**src/rtl/instr_sequencer.sv**
```systemverilog
// Instruction sequencer: fetches from a synchronous instruction memory and
// offers each instruction to the control unit with a valid/ready handshake.
module instr_sequencer #(
  parameter int         PC_W    = 4,
  parameter logic [2:0] HALT_OP = 3'b111
) (
  input  logic            clk,
  input  logic            reset,
  input  logic            run,
  input  logic            step,
  input  logic            restart,
  output logic            imem_rd,
  output logic [PC_W-1:0] imem_addr,
  input  logic [11:0]     imem_data,
  output logic [11:0]     instr,
  output logic            instr_valid,
  input  logic            instr_ready,
  output logic [PC_W-1:0] pc,
  output logic            busy,
  output logic            halted
);

  typedef enum logic [2:0] {
    S_IDLE,
    S_FETCH,
    S_WAIT,
    S_ISSUE,
    S_HALT
  } state_t;

  state_t          r_state;
  state_t          w_next;
  logic [PC_W-1:0] r_pc;
  logic [11:0]     r_instr;
  logic            w_accept;
  logic            w_is_halt;

  assign w_accept  = (r_state == S_ISSUE) && instr_ready;
  assign w_is_halt = (imem_data[11:9] == HALT_OP);

  always_comb begin
    w_next = r_state;
    if (restart) begin
      w_next = S_IDLE;
    end else begin
      unique case (r_state)
        S_IDLE:  if (run || step) w_next = S_FETCH;
        S_FETCH: w_next = S_WAIT;
        S_WAIT:  w_next = w_is_halt ? S_HALT : S_ISSUE;
        S_ISSUE: if (w_accept) w_next = run ? S_FETCH : S_IDLE;
        S_HALT:  w_next = S_HALT;
        default: w_next = S_IDLE;
      endcase
    end
  end

  always_ff @(posedge clk or negedge reset) begin
    if (!reset) begin
      r_state <= S_IDLE;
      r_pc    <= '0;
      r_instr <= 12'h000;
    end else begin
      r_state <= w_next;
      if (restart) begin
        r_pc <= '0;
      end else begin
        if (w_accept) r_pc <= r_pc + PC_W'(1);
        if (r_state == S_WAIT) r_instr <= imem_data;
      end
    end
  end

  // All handshake/status outputs decode the registered state only
  assign imem_rd     = (r_state == S_FETCH);
  assign instr_valid = (r_state == S_ISSUE);
  assign busy        = (r_state == S_FETCH) ||
                       (r_state == S_WAIT)  ||
                       (r_state == S_ISSUE);
  assign halted      = (r_state == S_HALT);
  assign imem_addr   = r_pc;
  assign pc          = r_pc;
  assign instr       = r_instr;

endmodule
```
**config.mk**
```make
export PLATFORM = ihp-sg13g2
export DESIGN_NAME = instr_sequencer
export DESIGN_NICKNAME = d
export VERILOG_FILES = /design/src/rtl/instr_sequencer.sv
export SDC_FILE = /design/constraint.sdc
export NUM_CORES = 1
export LEC_CHECK = 0
export BUFFER_PORTS_ARGS = -buffer_cell sg13g2_buf_2
export CAP_MARGIN = 10
export CORE_AREA = 18 18 81 84
export CTS_CLUSTER_DIAMETER = 150
export DETAILED_ROUTE_END_ITERATION = 8
export DIE_AREA = 0 0 99 102
export HOLD_SLACK_MARGIN = 0.15
export PLACE_DENSITY = 0.76
export SLEW_MARGIN = 40
export SYNTH_ARGS = -nofsm -noshare
export SYNTH_HDL_FRONTEND = slang
export SYNTH_SLANG_ARGS = --single-unit
```
**constraint.sdc**
```tcl
create_clock -name clk -period 1.7 [get_ports clk]
set_input_delay 0.34 -clock clk [delete_from_list [all_inputs] [get_ports clk]]
set_output_delay 0.34 -clock clk [all_outputs]
set_load 0.02 [all_outputs]
```
Word level (Yosys, flattened, before mapping)
Index checks and enable logic that the tools add are counted.
Widths: inputs -> output; s select.
{"block": "totals", "mem_bits_rw": 0, "latch_bits": 0, "mem_bits_ro": 0, "n_memories": 0, "ff_bits": 19, "output_inout_bits": 24, "elab_cells": 28}
{"block": "classes", "div": 0, "eq_ne": 7, "n_mul": 0, "shifts": 0, "reduce_logical": 8, "addsub": 1, "bitwise": 1, "order_cmp": 0, "n_mux": 8}
{"op": "$pmux 3 s5", "n": 1}
{"op": "$mux 3", "n": 4}
{"op": "$mux 4", "n": 2}
{"op": "$eq 3x2->1 const B", "n": 2}
{"op": "$eq 3x3->1 const B", "n": 2}
{"op": "$add 4x1->4 const B", "n": 1}
{"op": "$reduce_and 2->1", "n": 2}
{"op": "$eq 3x1->1 const B", "n": 1}
{"op": "$logic_not 3->1", "n": 1}
{"op": "$logic_or 1x1->1", "n": 3}
{"op": "$ne 3x2->1 const B", "n": 1}
{"op": "$ne 3x3->1 const B", "n": 1}
{"op": "$reduce_bool 2->1", "n": 1}
{"op": "$logic_and 1x1->1", "n": 1}
{"op": "$mux 1", "n": 1}
{"op": "$not 1->1", "n": 1}

Depth between registers and ports, before layout
Gate-level depths: netlist (run 1).
{"block": "depth", "depth_word": 5, "depth_mapped": 5, "depth_no_buf": 4}

Least setup slack after synthesis (run 1)
Ideal clock, no wire load.
{"block": "synth_timing", "kind": "input to register", "start": "input restart", "end": "register r_instr[0] (netlist: instr[0])", "path_stages": 4, "slack_ns": 0.821, "path_buffers": 1, "t_arrival_ns": 0.761, "path_cell_list": "nor2_1 > nand2_2 > buf_4 > mux2_1"}
{"block": "synth_via", "elab_chain_cells": 2}
{"element": "start: declaration", "line": "11", "text": "input logic restart,"}
{"element": "$not 1->1 (no source line)"}
{"element": "$reduce_and 2->1 (no source line)"}
{"element": "end signal: assignment", "line": "68", "text": "if (r_state == S_WAIT) r_instr <= imem_data;"}
{"element": "end: declaration", "line": "34", "text": "logic [11:0] r_instr;"}
Every way passes these cells.
A chain may end at the register's enable or synchronous reset.

Worst setup path after layout (run 1)
{"block": "layout_timing", "start": "register r_state[1]", "end": "output instr_valid"}
{"block": "layout_via", "elab_chain_cells": 1}
{"element": "start: declaration", "line": "31", "text": "state_t r_state;"}
{"element": "start signal: assignment", "line": "63", "text": "r_state <= w_next;"}
{"element": "$eq 3x2->1", "line": "75", "text": "assign instr_valid = (r_state == S_ISSUE);"}
{"element": "end: declaration", "line": "16", "text": "output logic instr_valid,"}
Every way passes these cells.

==> results of run 1 <==
-- area by class of cell --
cell class / count / area, um2 / share of cell area, %
Multi-Input combinational cell: 49 / 568 / 28.9
Inverter: 3 / 21.8 / 1.11
Sequential cell: 19 / 931 / 47.3
Timing Repair Buffer: 44 / 396 / 20.1
Clock inverter: 1 / 5.44 / 0.277
Clock buffer: 5 / 45.4 / 2.31
-- through the flow --
stage,instances,area (um2),hold WS (ns),total power [W]
CTS,121,1970,0.309,0.00128
detailed placement,115,1920,0.312,0.00113
finish,121,1970,0.319,0.00127
global placement,115,1920,0.308,0.00112
global route,121,1970,0.291,0.00133
floorplan,76,1560,0.311,0.000983
-- cells in the mapped netlist --
| library cell | n | share of area, % |
|---|---|---|
| a21o_1 | 1 | 0.81 |
| a21oi_1 | 1 | 0.58 |
| a22oi_1 | 2 | 1.4 |
| and2_1 | 3 | 1.7 |
| buf_1 | 4 | 1.9 |
| buf_4 | 1 | 0.93 |
| dfrbpq_1 | 19 | 60 |
| inv_1 | 2 | 0.70 |
| inv_4 | 1 | 0.70 |
| mux2_1 | 12 | 14 |
| nand2_1 | 4 | 1.9 |
| nand2_2 | 1 | 0.70 |
| nand3_1 | 2 | 1.2 |
| nand3b_1 | 1 | 0.81 |
| nand4_1 | 1 | 0.70 |
| nor2_1 | 9 | 4.2 |
| nor2_2 | 1 | 0.70 |
| nor2b_1 | 2 | 1.2 |
| nor3_1 | 5 | 2.9 |
| xnor2_1 | 3 | 2.8 |
| xor2_1 | 1 | 0.93 |
-- report_power, final --
group | internal, W | total, W | switching [W]
Clock | 0.0000602 | 0.000151 | 0.0000909
Combinational | 0.000145 | 0.000295 | 0.000150
Sequential | 0.000773 | 0.000819 | 0.0000462
Total | 0.000978 | 0.00127 | 0.000287
-- state kept, by name (all words and copies together) (netlist names) --
name	count
instr	12
r_state	3
imem_addr	4
-- worst paths after layout --
kind	end	cells after the start
max	instr_valid	3
min	r_state[2]	2
max reg2reg	instr[10]	5
min reg2reg	instr[4]	1
max in group asynchronous	instr[0]	3
min in group asynchronous	imem_addr[2]	1
-- logic make-up (layout without fill, tap and decap cells) --
logic type / after synthesis / after routing / share of synthesized area (%)
flip-flops: 19 / 19 / 59.5
AND/OR/NAND/NOR: 29 / 29 / 15.9
XOR/XNOR: 4 / 4 / 3.71
multiplexers: 12 / 12 / 13.9
AO/OA/AOI/OAI: 4 / 4 / 2.78
buffers and inverters: 8 / 53 / 4.18
-- worst max-delay path, cell delays in order (launching register included) --
cell and delay [ns]:
dfrbpq_1 0.27, nand3b_1 0.22, inv_1 0.07, buf_2 0.11
-- layer usage --
layer | global-route usage [%] | wire length, um | up-vias
Metal5 | 0 | 0 | -
Metal4 | 0 | 9 | 0
Metal3 | 7.84 | 1510 | 2
Metal2 | 9.83 | 1480 | 288
Metal1 | - | - | 359
==> metrics.cfg, run 1 <==
[run_status]
outcome=finished, final reports clean

[logic_synthesis]
synth_seq_area_share_pct=59.5
synth_cell_types=21
syn_inst=76
yosys_register_bits=19
syn-cell-area_um2=1560
ys_warn_count=1
syn_nets=94
syn_avg_cell_area_um2=20.6

[finish]
mostFrequentLayoutCell=buf_2
postLayoutCoreUtil_pct=49.0
layout-drive-gt1-share_pct=41.3
final_net_count=140
synthToLayoutAreaGrowth_pct=25.8
final_cell_mix=buf_2, dfrbpq_1, mux2_1
antenna-diode-count=0
fillers=238

[sta]
setup_viol=0
period_needed_ns=1.19
fin_crit_sh_pct=70.1
hold_viol=0
slew_headroom_pct=92.1
max_freq_mhz=839
tightest_slew_ns=0.197
setup_slack_ns=0.508
final_max_slew_viol_count=0
setup_tns_ns=0
rsz0062_at_grt=no
fin_skew_ns=0.0100
fanout_violations=0

[cts]
cts_buffers=5
ctsHoldBuffers=0
clk_latency_ns=0.19
cts_tree=done
ctsHtreeMaxLevel=2
clk_root_buffer_cell=buf_2
cts_num_sinks=19
clockBufferDepth=2
clk_pin_slew_ns=0.06
postCtsResizedCells=0
postCtsSetupBuffers=0

[setup_path]
crit_arrival_ns=0.85
critical_path_class=flop to output pin
cp-start-kind=flop
cp-startpoint=r_state[1]
worstSetupEndpointType=output pin
cp_max_fo=6
crit_required_ns=1.36
rrSetupSlack_ns=0.66
reg2reg_from=r_state[1]

[floorplan]
initial_core_util_pct=39.0
dieArea_um2=10100
tapCellCount=0
core-area_um2=4010
die_w_um=99
io_pins=42
fp.dieH_um=102
rows=17

[route]
drt_first_pass_iters=3
totalWireLength_mm=3.00
viasPerCell=5.36
drc=0
ant_nets=0
wl_per_cell_um=24.8
drtIter0Drc=59
vias=649

[worst_hold_path]
hold_path.startpoint=restart
hold_class=primary input to flop

[global_routing]
grt_pass1_wl_mm=4.69
grt_pass1_vias=741
overflow=0
antenna_found_initial=0
grt.total_usage_pct=4.38
grt_max_degree=9

[placement]
dp_slack_ns=0.491
gp_congestion=0.554
dp_hpwl_mm=2.52
port_buffers=41

[power_and_ir_drop]
p_leak_nw=138
max-vdd-ir-drop_uv=4890
power.density_nw_per_um2=643

[job]
max_cap_violations=0

No activity file was read; power rests on OpenSTA's default activity.
==> run 2, diff against run 1 <==
Settings changed: ABC_AREA from default to 1, PLACE_DENSITY 0.76 to 0.78.
Clock period 1.7 ns to 1.2 ns, I/O delays scaled along.
==> run 2 against run 1 <==
Compared with the run above: first-iteration DRC count decreased by 49%; sequential cell count unchanged; sequential power up 56%; routed wire length is 9.3% higher.
==> metrics.cfg, run 2 <==
[floorplan]
dieArea_um2=10100
initial_core_util_pct=40.9
fp.dieH_um=102
tapCellCount=0
die_w_um=99
io_pins=42
core-area_um2=4010
rows=17

[job]
max_cap_violations=0

[global_routing]
grt_pass1_vias=738
grt_max_degree=9
antenna_found_initial=0
grt_pass1_wl_mm=4.85
overflow=0
grt.total_usage_pct=4.56

[cts]
ctsHoldBuffers=0
clockBufferDepth=2
cts_tree=done
cts_buffers=5
cts_num_sinks=19
clk_root_buffer_cell=buf_2
ctsHtreeMaxLevel=2
clk_latency_ns=0.19
postCtsResizedCells=0
clk_pin_slew_ns=0.06
postCtsSetupBuffers=0

[logic_synthesis]
syn_inst=89
synth_seq_area_share_pct=56.7
synth.top_cells.by_area=dfrbpq_1, mux2_1, nor2_1
post-synth-top-count-cell=dfrbpq_1
syn_nets=107
synthSimpleGateAreaFrac_pct=21.5
synth.area.mux_share_pct=13.3
synth_cell_types=18
syn_avg_cell_area_um2=18.4
synthTopCellsByCount=dfrbpq_1, nor2_1, mux2_1, nand2_1, nand3_1
synth_comb_area_leader=simple AND/OR/NAND/NOR gates
ys.flop_type=dfrbpq_1
yosys_register_bits=19
yosysTopAreaCell=dfrbpq_1
yosysTopAreaCellShare_pct=56.7
synth_xor_area_share_pct=0.885
ys_warn_count=1
synth-compound-area-share_pct=1.66
syn-cell-area_um2=1640

[route]
drt_first_pass_iters=4
wl_per_cell_um=24.4
drtIter0Drc=30
viasPerCell=5.22
vias=699
ant_nets=0
drc=0
totalWireLength_mm=3.28

[finish]
fin_area_um2=2030
layout-drive-gt1-share_pct=40.3
antenna-diode-count=0
largest_reg_flops=12
synthToLayoutAreaGrowth_pct=24.0
final_net_count=153
final_cell_mix=buf_2, dfrbpq_1, nor2_1
mostFrequentLayoutCell=buf_2
fillers=236

[sta]
setup_viol=0
tightest_slew_ns=0.225
fanout_violations=0
fin_crit_sh_pct=86.1
rsz0062_at_grt=no
hold_viol=0
final_max_slew_viol_count=0
max_freq_mhz=968
setup_tns_ns=0
whs_ns=0.190
period_needed_ns=1.03
slew_headroom_pct=91.0
fin_skew_ns=0.00688

[power_and_ir_drop]
p_leak_nw=134
power.density_nw_per_um2=1080
max-vdd-ir-drop_uv=3540

[worst_hold_path]
hold_path.startpoint=restart
hold_class=primary input to flop

[setup_path]
critical_path_class=flop to flop
crit_required_ns=1.27
cp-start-kind=flop
crit_arrival_ns=1.10
worstSetupEndpointType=flop
cp-startpoint=r_state[1]
reg2reg_from=r_state[1]
cp_max_fo=8

[placement]
port_buffers=41
placed_area_um2=1980
gp_congestion=0.458
dp_hpwl_mm=2.77

[run_status]
outcome=finished, final reports clean

==> run 2: cell count changes after synthesis, moves of 2 or more <==
cell	delta
inv_1	+3
and2_1	-2
nor3_1	-4
nand2_2	+2
nor2_1	+6
nor3_2	+2
o21ai_1	+2
nand3_1	+4
xnor2_1	-3
nand2_1	+8
a22oi_1	-2
==> run 2: critical path, stage by stage (launching register included) <==
cell	delay [ns]
dfrbpq_1	0.27
inv_4	0.05
nor3_2	0.13
nand2_2	0.14
buf_2	0.17
mux2_1	0.15
==> run 2: path summary, 6_finish.rpt <==
check	endpoint	slack, ns	depth (start not counted)
max in group asynchronous	instr[10]	0.66	2
worst max-delay path	instr[5]	0.17	5
worst max register to register	instr[5]	0.17	5
worst min register to register	instr[1]	0.32	1
min in group asynchronous	instr[5]	0.25	1
worst min-delay path	r_state[2]	0.19	2
==> run 2: area by class of cell <==
class	instances	area [um2]	area share, %
Inverter	7	45.4	2.23
Clock inverter	1	5.44	0.268
Multi-Input combinational cell	58	611	30.1
Clock buffer	5	45.4	2.23
Timing Repair Buffer	44	396	19.4
Sequential cell	19	931	45.8
==> run 2: where the power goes <==
group	internal, W	switching, W
logic	0.000328	0.000366
clock network	0.0000853	0.000131
registers	0.00118	0.000101
==> run 2: cells by family after synthesis <==
family | after synthesis
AOI/OAI and AO/OA | 3
xor gates and xnor gates | 1
buffers and inverters | 12
DFF | 19
muxes | 12
and+or+nand+nor | 42
==> run 2: stage by stage <==
stage / cells / total power, W / worst slack [ns] / utilization [%]
2_1_floorplan: 89 / 0.00172 / 0.366 / -
3_3_place_gp: 128 / 0.00197 / 0.233 / 49.5
6_report: 134 / 0.00219 / 0.167 / 50.7
3_5_place_dp: 128 / 0.00199 / 0.200 / 49.5
5_1_grt: 134 / 0.00229 / 0.0610 / 50.7
4_1_cts: 134 / 0.00220 / 0.159 / 50.7
==> run 2: metal layers <==
| metal | vias up | wire length [um] | GRT usage, % |
|---|---|---|---|
| Metal1 | 391 | - | - |
| Metal2 | 303 | 1780 | 11.3 |
| Metal3 | 5 | 1490 | 7.28 |
| Metal4 | 0 | 10 | 0 |
| Metal5 | - | 0 | 0 |
==> run 3, diff against run 2 <==
Settings changed: CORE_AREA 18 18 81 84 to 20 20 83 86, DIE_AREA 0 0 99 102 to 0 0 103 106.
==> run 3 against run 2 <==
Compared with the run above: fmax shrank 2.8%; clock skew grew 0.0018 ns; worst setup slack lost 0.029 ns; first-iteration DRC count grew 33%; non-clock buffer count is the same; clock power is essentially flat; die area grew 8.1%; combinational power grew 2%; global-route usage is essentially flat; sequential share of layout area is essentially flat.
==> metrics.cfg, run 3 (synthesis results as in run 2) <==
[cts]
postCtsResizedCells=0
cts_tree=done
clk_pin_slew_ns=0.06
clk_root_buffer_cell=buf_2
clk_latency_ns=0.19
ctsHoldBuffers=0
clockBufferDepth=2
cts_buffers=5
ctsHtreeMaxLevel=2
postCtsSetupBuffers=0
cts_num_sinks=19

[sta]
setup_viol=0
hold_viol=0
tightest_slew_ns=0.200
fin_skew_ns=0.00867
rsz0062_at_grt=no
final_max_slew_viol_count=0
slew_headroom_pct=92.0
setup_tns_ns=0
fanout_violations=0
max_freq_mhz=941
fin_crit_sh_pct=88.5
period_needed_ns=1.06

[finish]
synthToLayoutAreaGrowth_pct=24.1
final_net_count=153
final_cell_mix=buf_2, dfrbpq_1, nor2_1
mostFrequentLayoutCell=buf_2
fillers=219
fin_area_um2=2040
layout-drive-gt1-share_pct=41.0
antenna-diode-count=0
largest_reg_flops=12

[route]
drtIter0Drc=40
drc=0
viasPerCell=5.16
drt_first_pass_iters=3
ant_nets=0
wl_per_cell_um=25.4
totalWireLength_mm=3.40
vias=691

[floorplan]
tapCellCount=0
rows=16
initial_core_util_pct=43.5
die_w_um=103
io_pins=42
fp.dieH_um=106
core-area_um2=3770
dieArea_um2=10900

[setup_path]
crit_required_ns=1.28
critical_path_class=flop to flop
reg2reg_from=r_state[1]
cp-start-kind=flop
cp-startpoint=r_state[1]
worstSetupEndpointType=flop
cp_max_fo=8
crit_arrival_ns=1.14

[power_and_ir_drop]
power.density_nw_per_um2=1080
max-vdd-ir-drop_uv=4800
p_leak_nw=119

[job]
max_cap_violations=0

[global_routing]
overflow=0
grt.total_usage_pct=4.57
antenna_found_initial=0
grt_pass1_vias=751
grt_pass1_wl_mm=5.12
grt_max_degree=9

[placement]
placed_area_um2=1980
dp_hpwl_mm=2.87
port_buffers=41
gp_congestion=0.528

[worst_hold_path]
hold_class=primary input to flop
hold_path.startpoint=restart

[run_status]
outcome=finished, final reports clean

==> run 3: metal layers <==
| metal | vias up | wire length [um] | part of all wire, % | track usage (%) |
|---|---|---|---|---|
| Metal4 | 0 | 10 | 0.29 | 0 |
| Metal1 | 388 | - | - | - |
| Metal5 | - | 0 | 0 | 0 |
| Metal3 | 2 | 1510 | 45 | 6.78 |
| Metal2 | 301 | 1880 | 55 | 12.3 |
==> run 3: critical path, cell delays in order, from the launching register on <==
cell	delay [ns]
dfrbpq_1	0.27
inv_4	0.06
nor3_2	0.13
nand2_2	0.14
buf_2	0.18
mux2_1	0.16
==> run 3: power breakdown <==
group | switching (W) | internal (W)
logic | 0.000381 | 0.000329
clock network | 0.000135 | 0.0000853
registers | 0.0000965 | 0.00118
total | 0.000612 | 0.00159
==> run 3: per-stage QoR <==
stage	power [W]	utilization (%)	instances	setup WS, ns	hold slack [ns]
6_report	0.00220	53.9	134	0.138	0.182
3_5_place_dp	0.00201	52.6	128	0.163	0.309
3_3_place_gp	0.00198	52.6	128	0.220	0.308
5_1_grt	0.00231	53.9	134	0.0563	0.162
2_1_floorplan	0.00172	-	89	0.366	0.296
4_1_cts	0.00222	53.9	134	0.130	0.173
==> run 3: area by class of cell <==
cell class,count,area (um2),share of cell area [%]
clock buffers,5,45.4,2.23
clock inverters,1,5.44,0.267
inverters,7,45.4,2.23
multi-input cells,58,611,30.0
flip-flops and latches,19,931,45.7
repair buffers,44,397,19.5
==> run 3: worst paths after layout <==
kind	to	slack (ns)	depth (start not counted)
max	instr[7]	0.14	5
min	r_state[2]	0.18	2
max reg2reg	instr[7]	0.14	5
min reg2reg	instr[8]	0.32	1
max in group asynchronous	imem_addr[3]	0.69	2
min in group asynchronous	r_state[1]	0.28	1
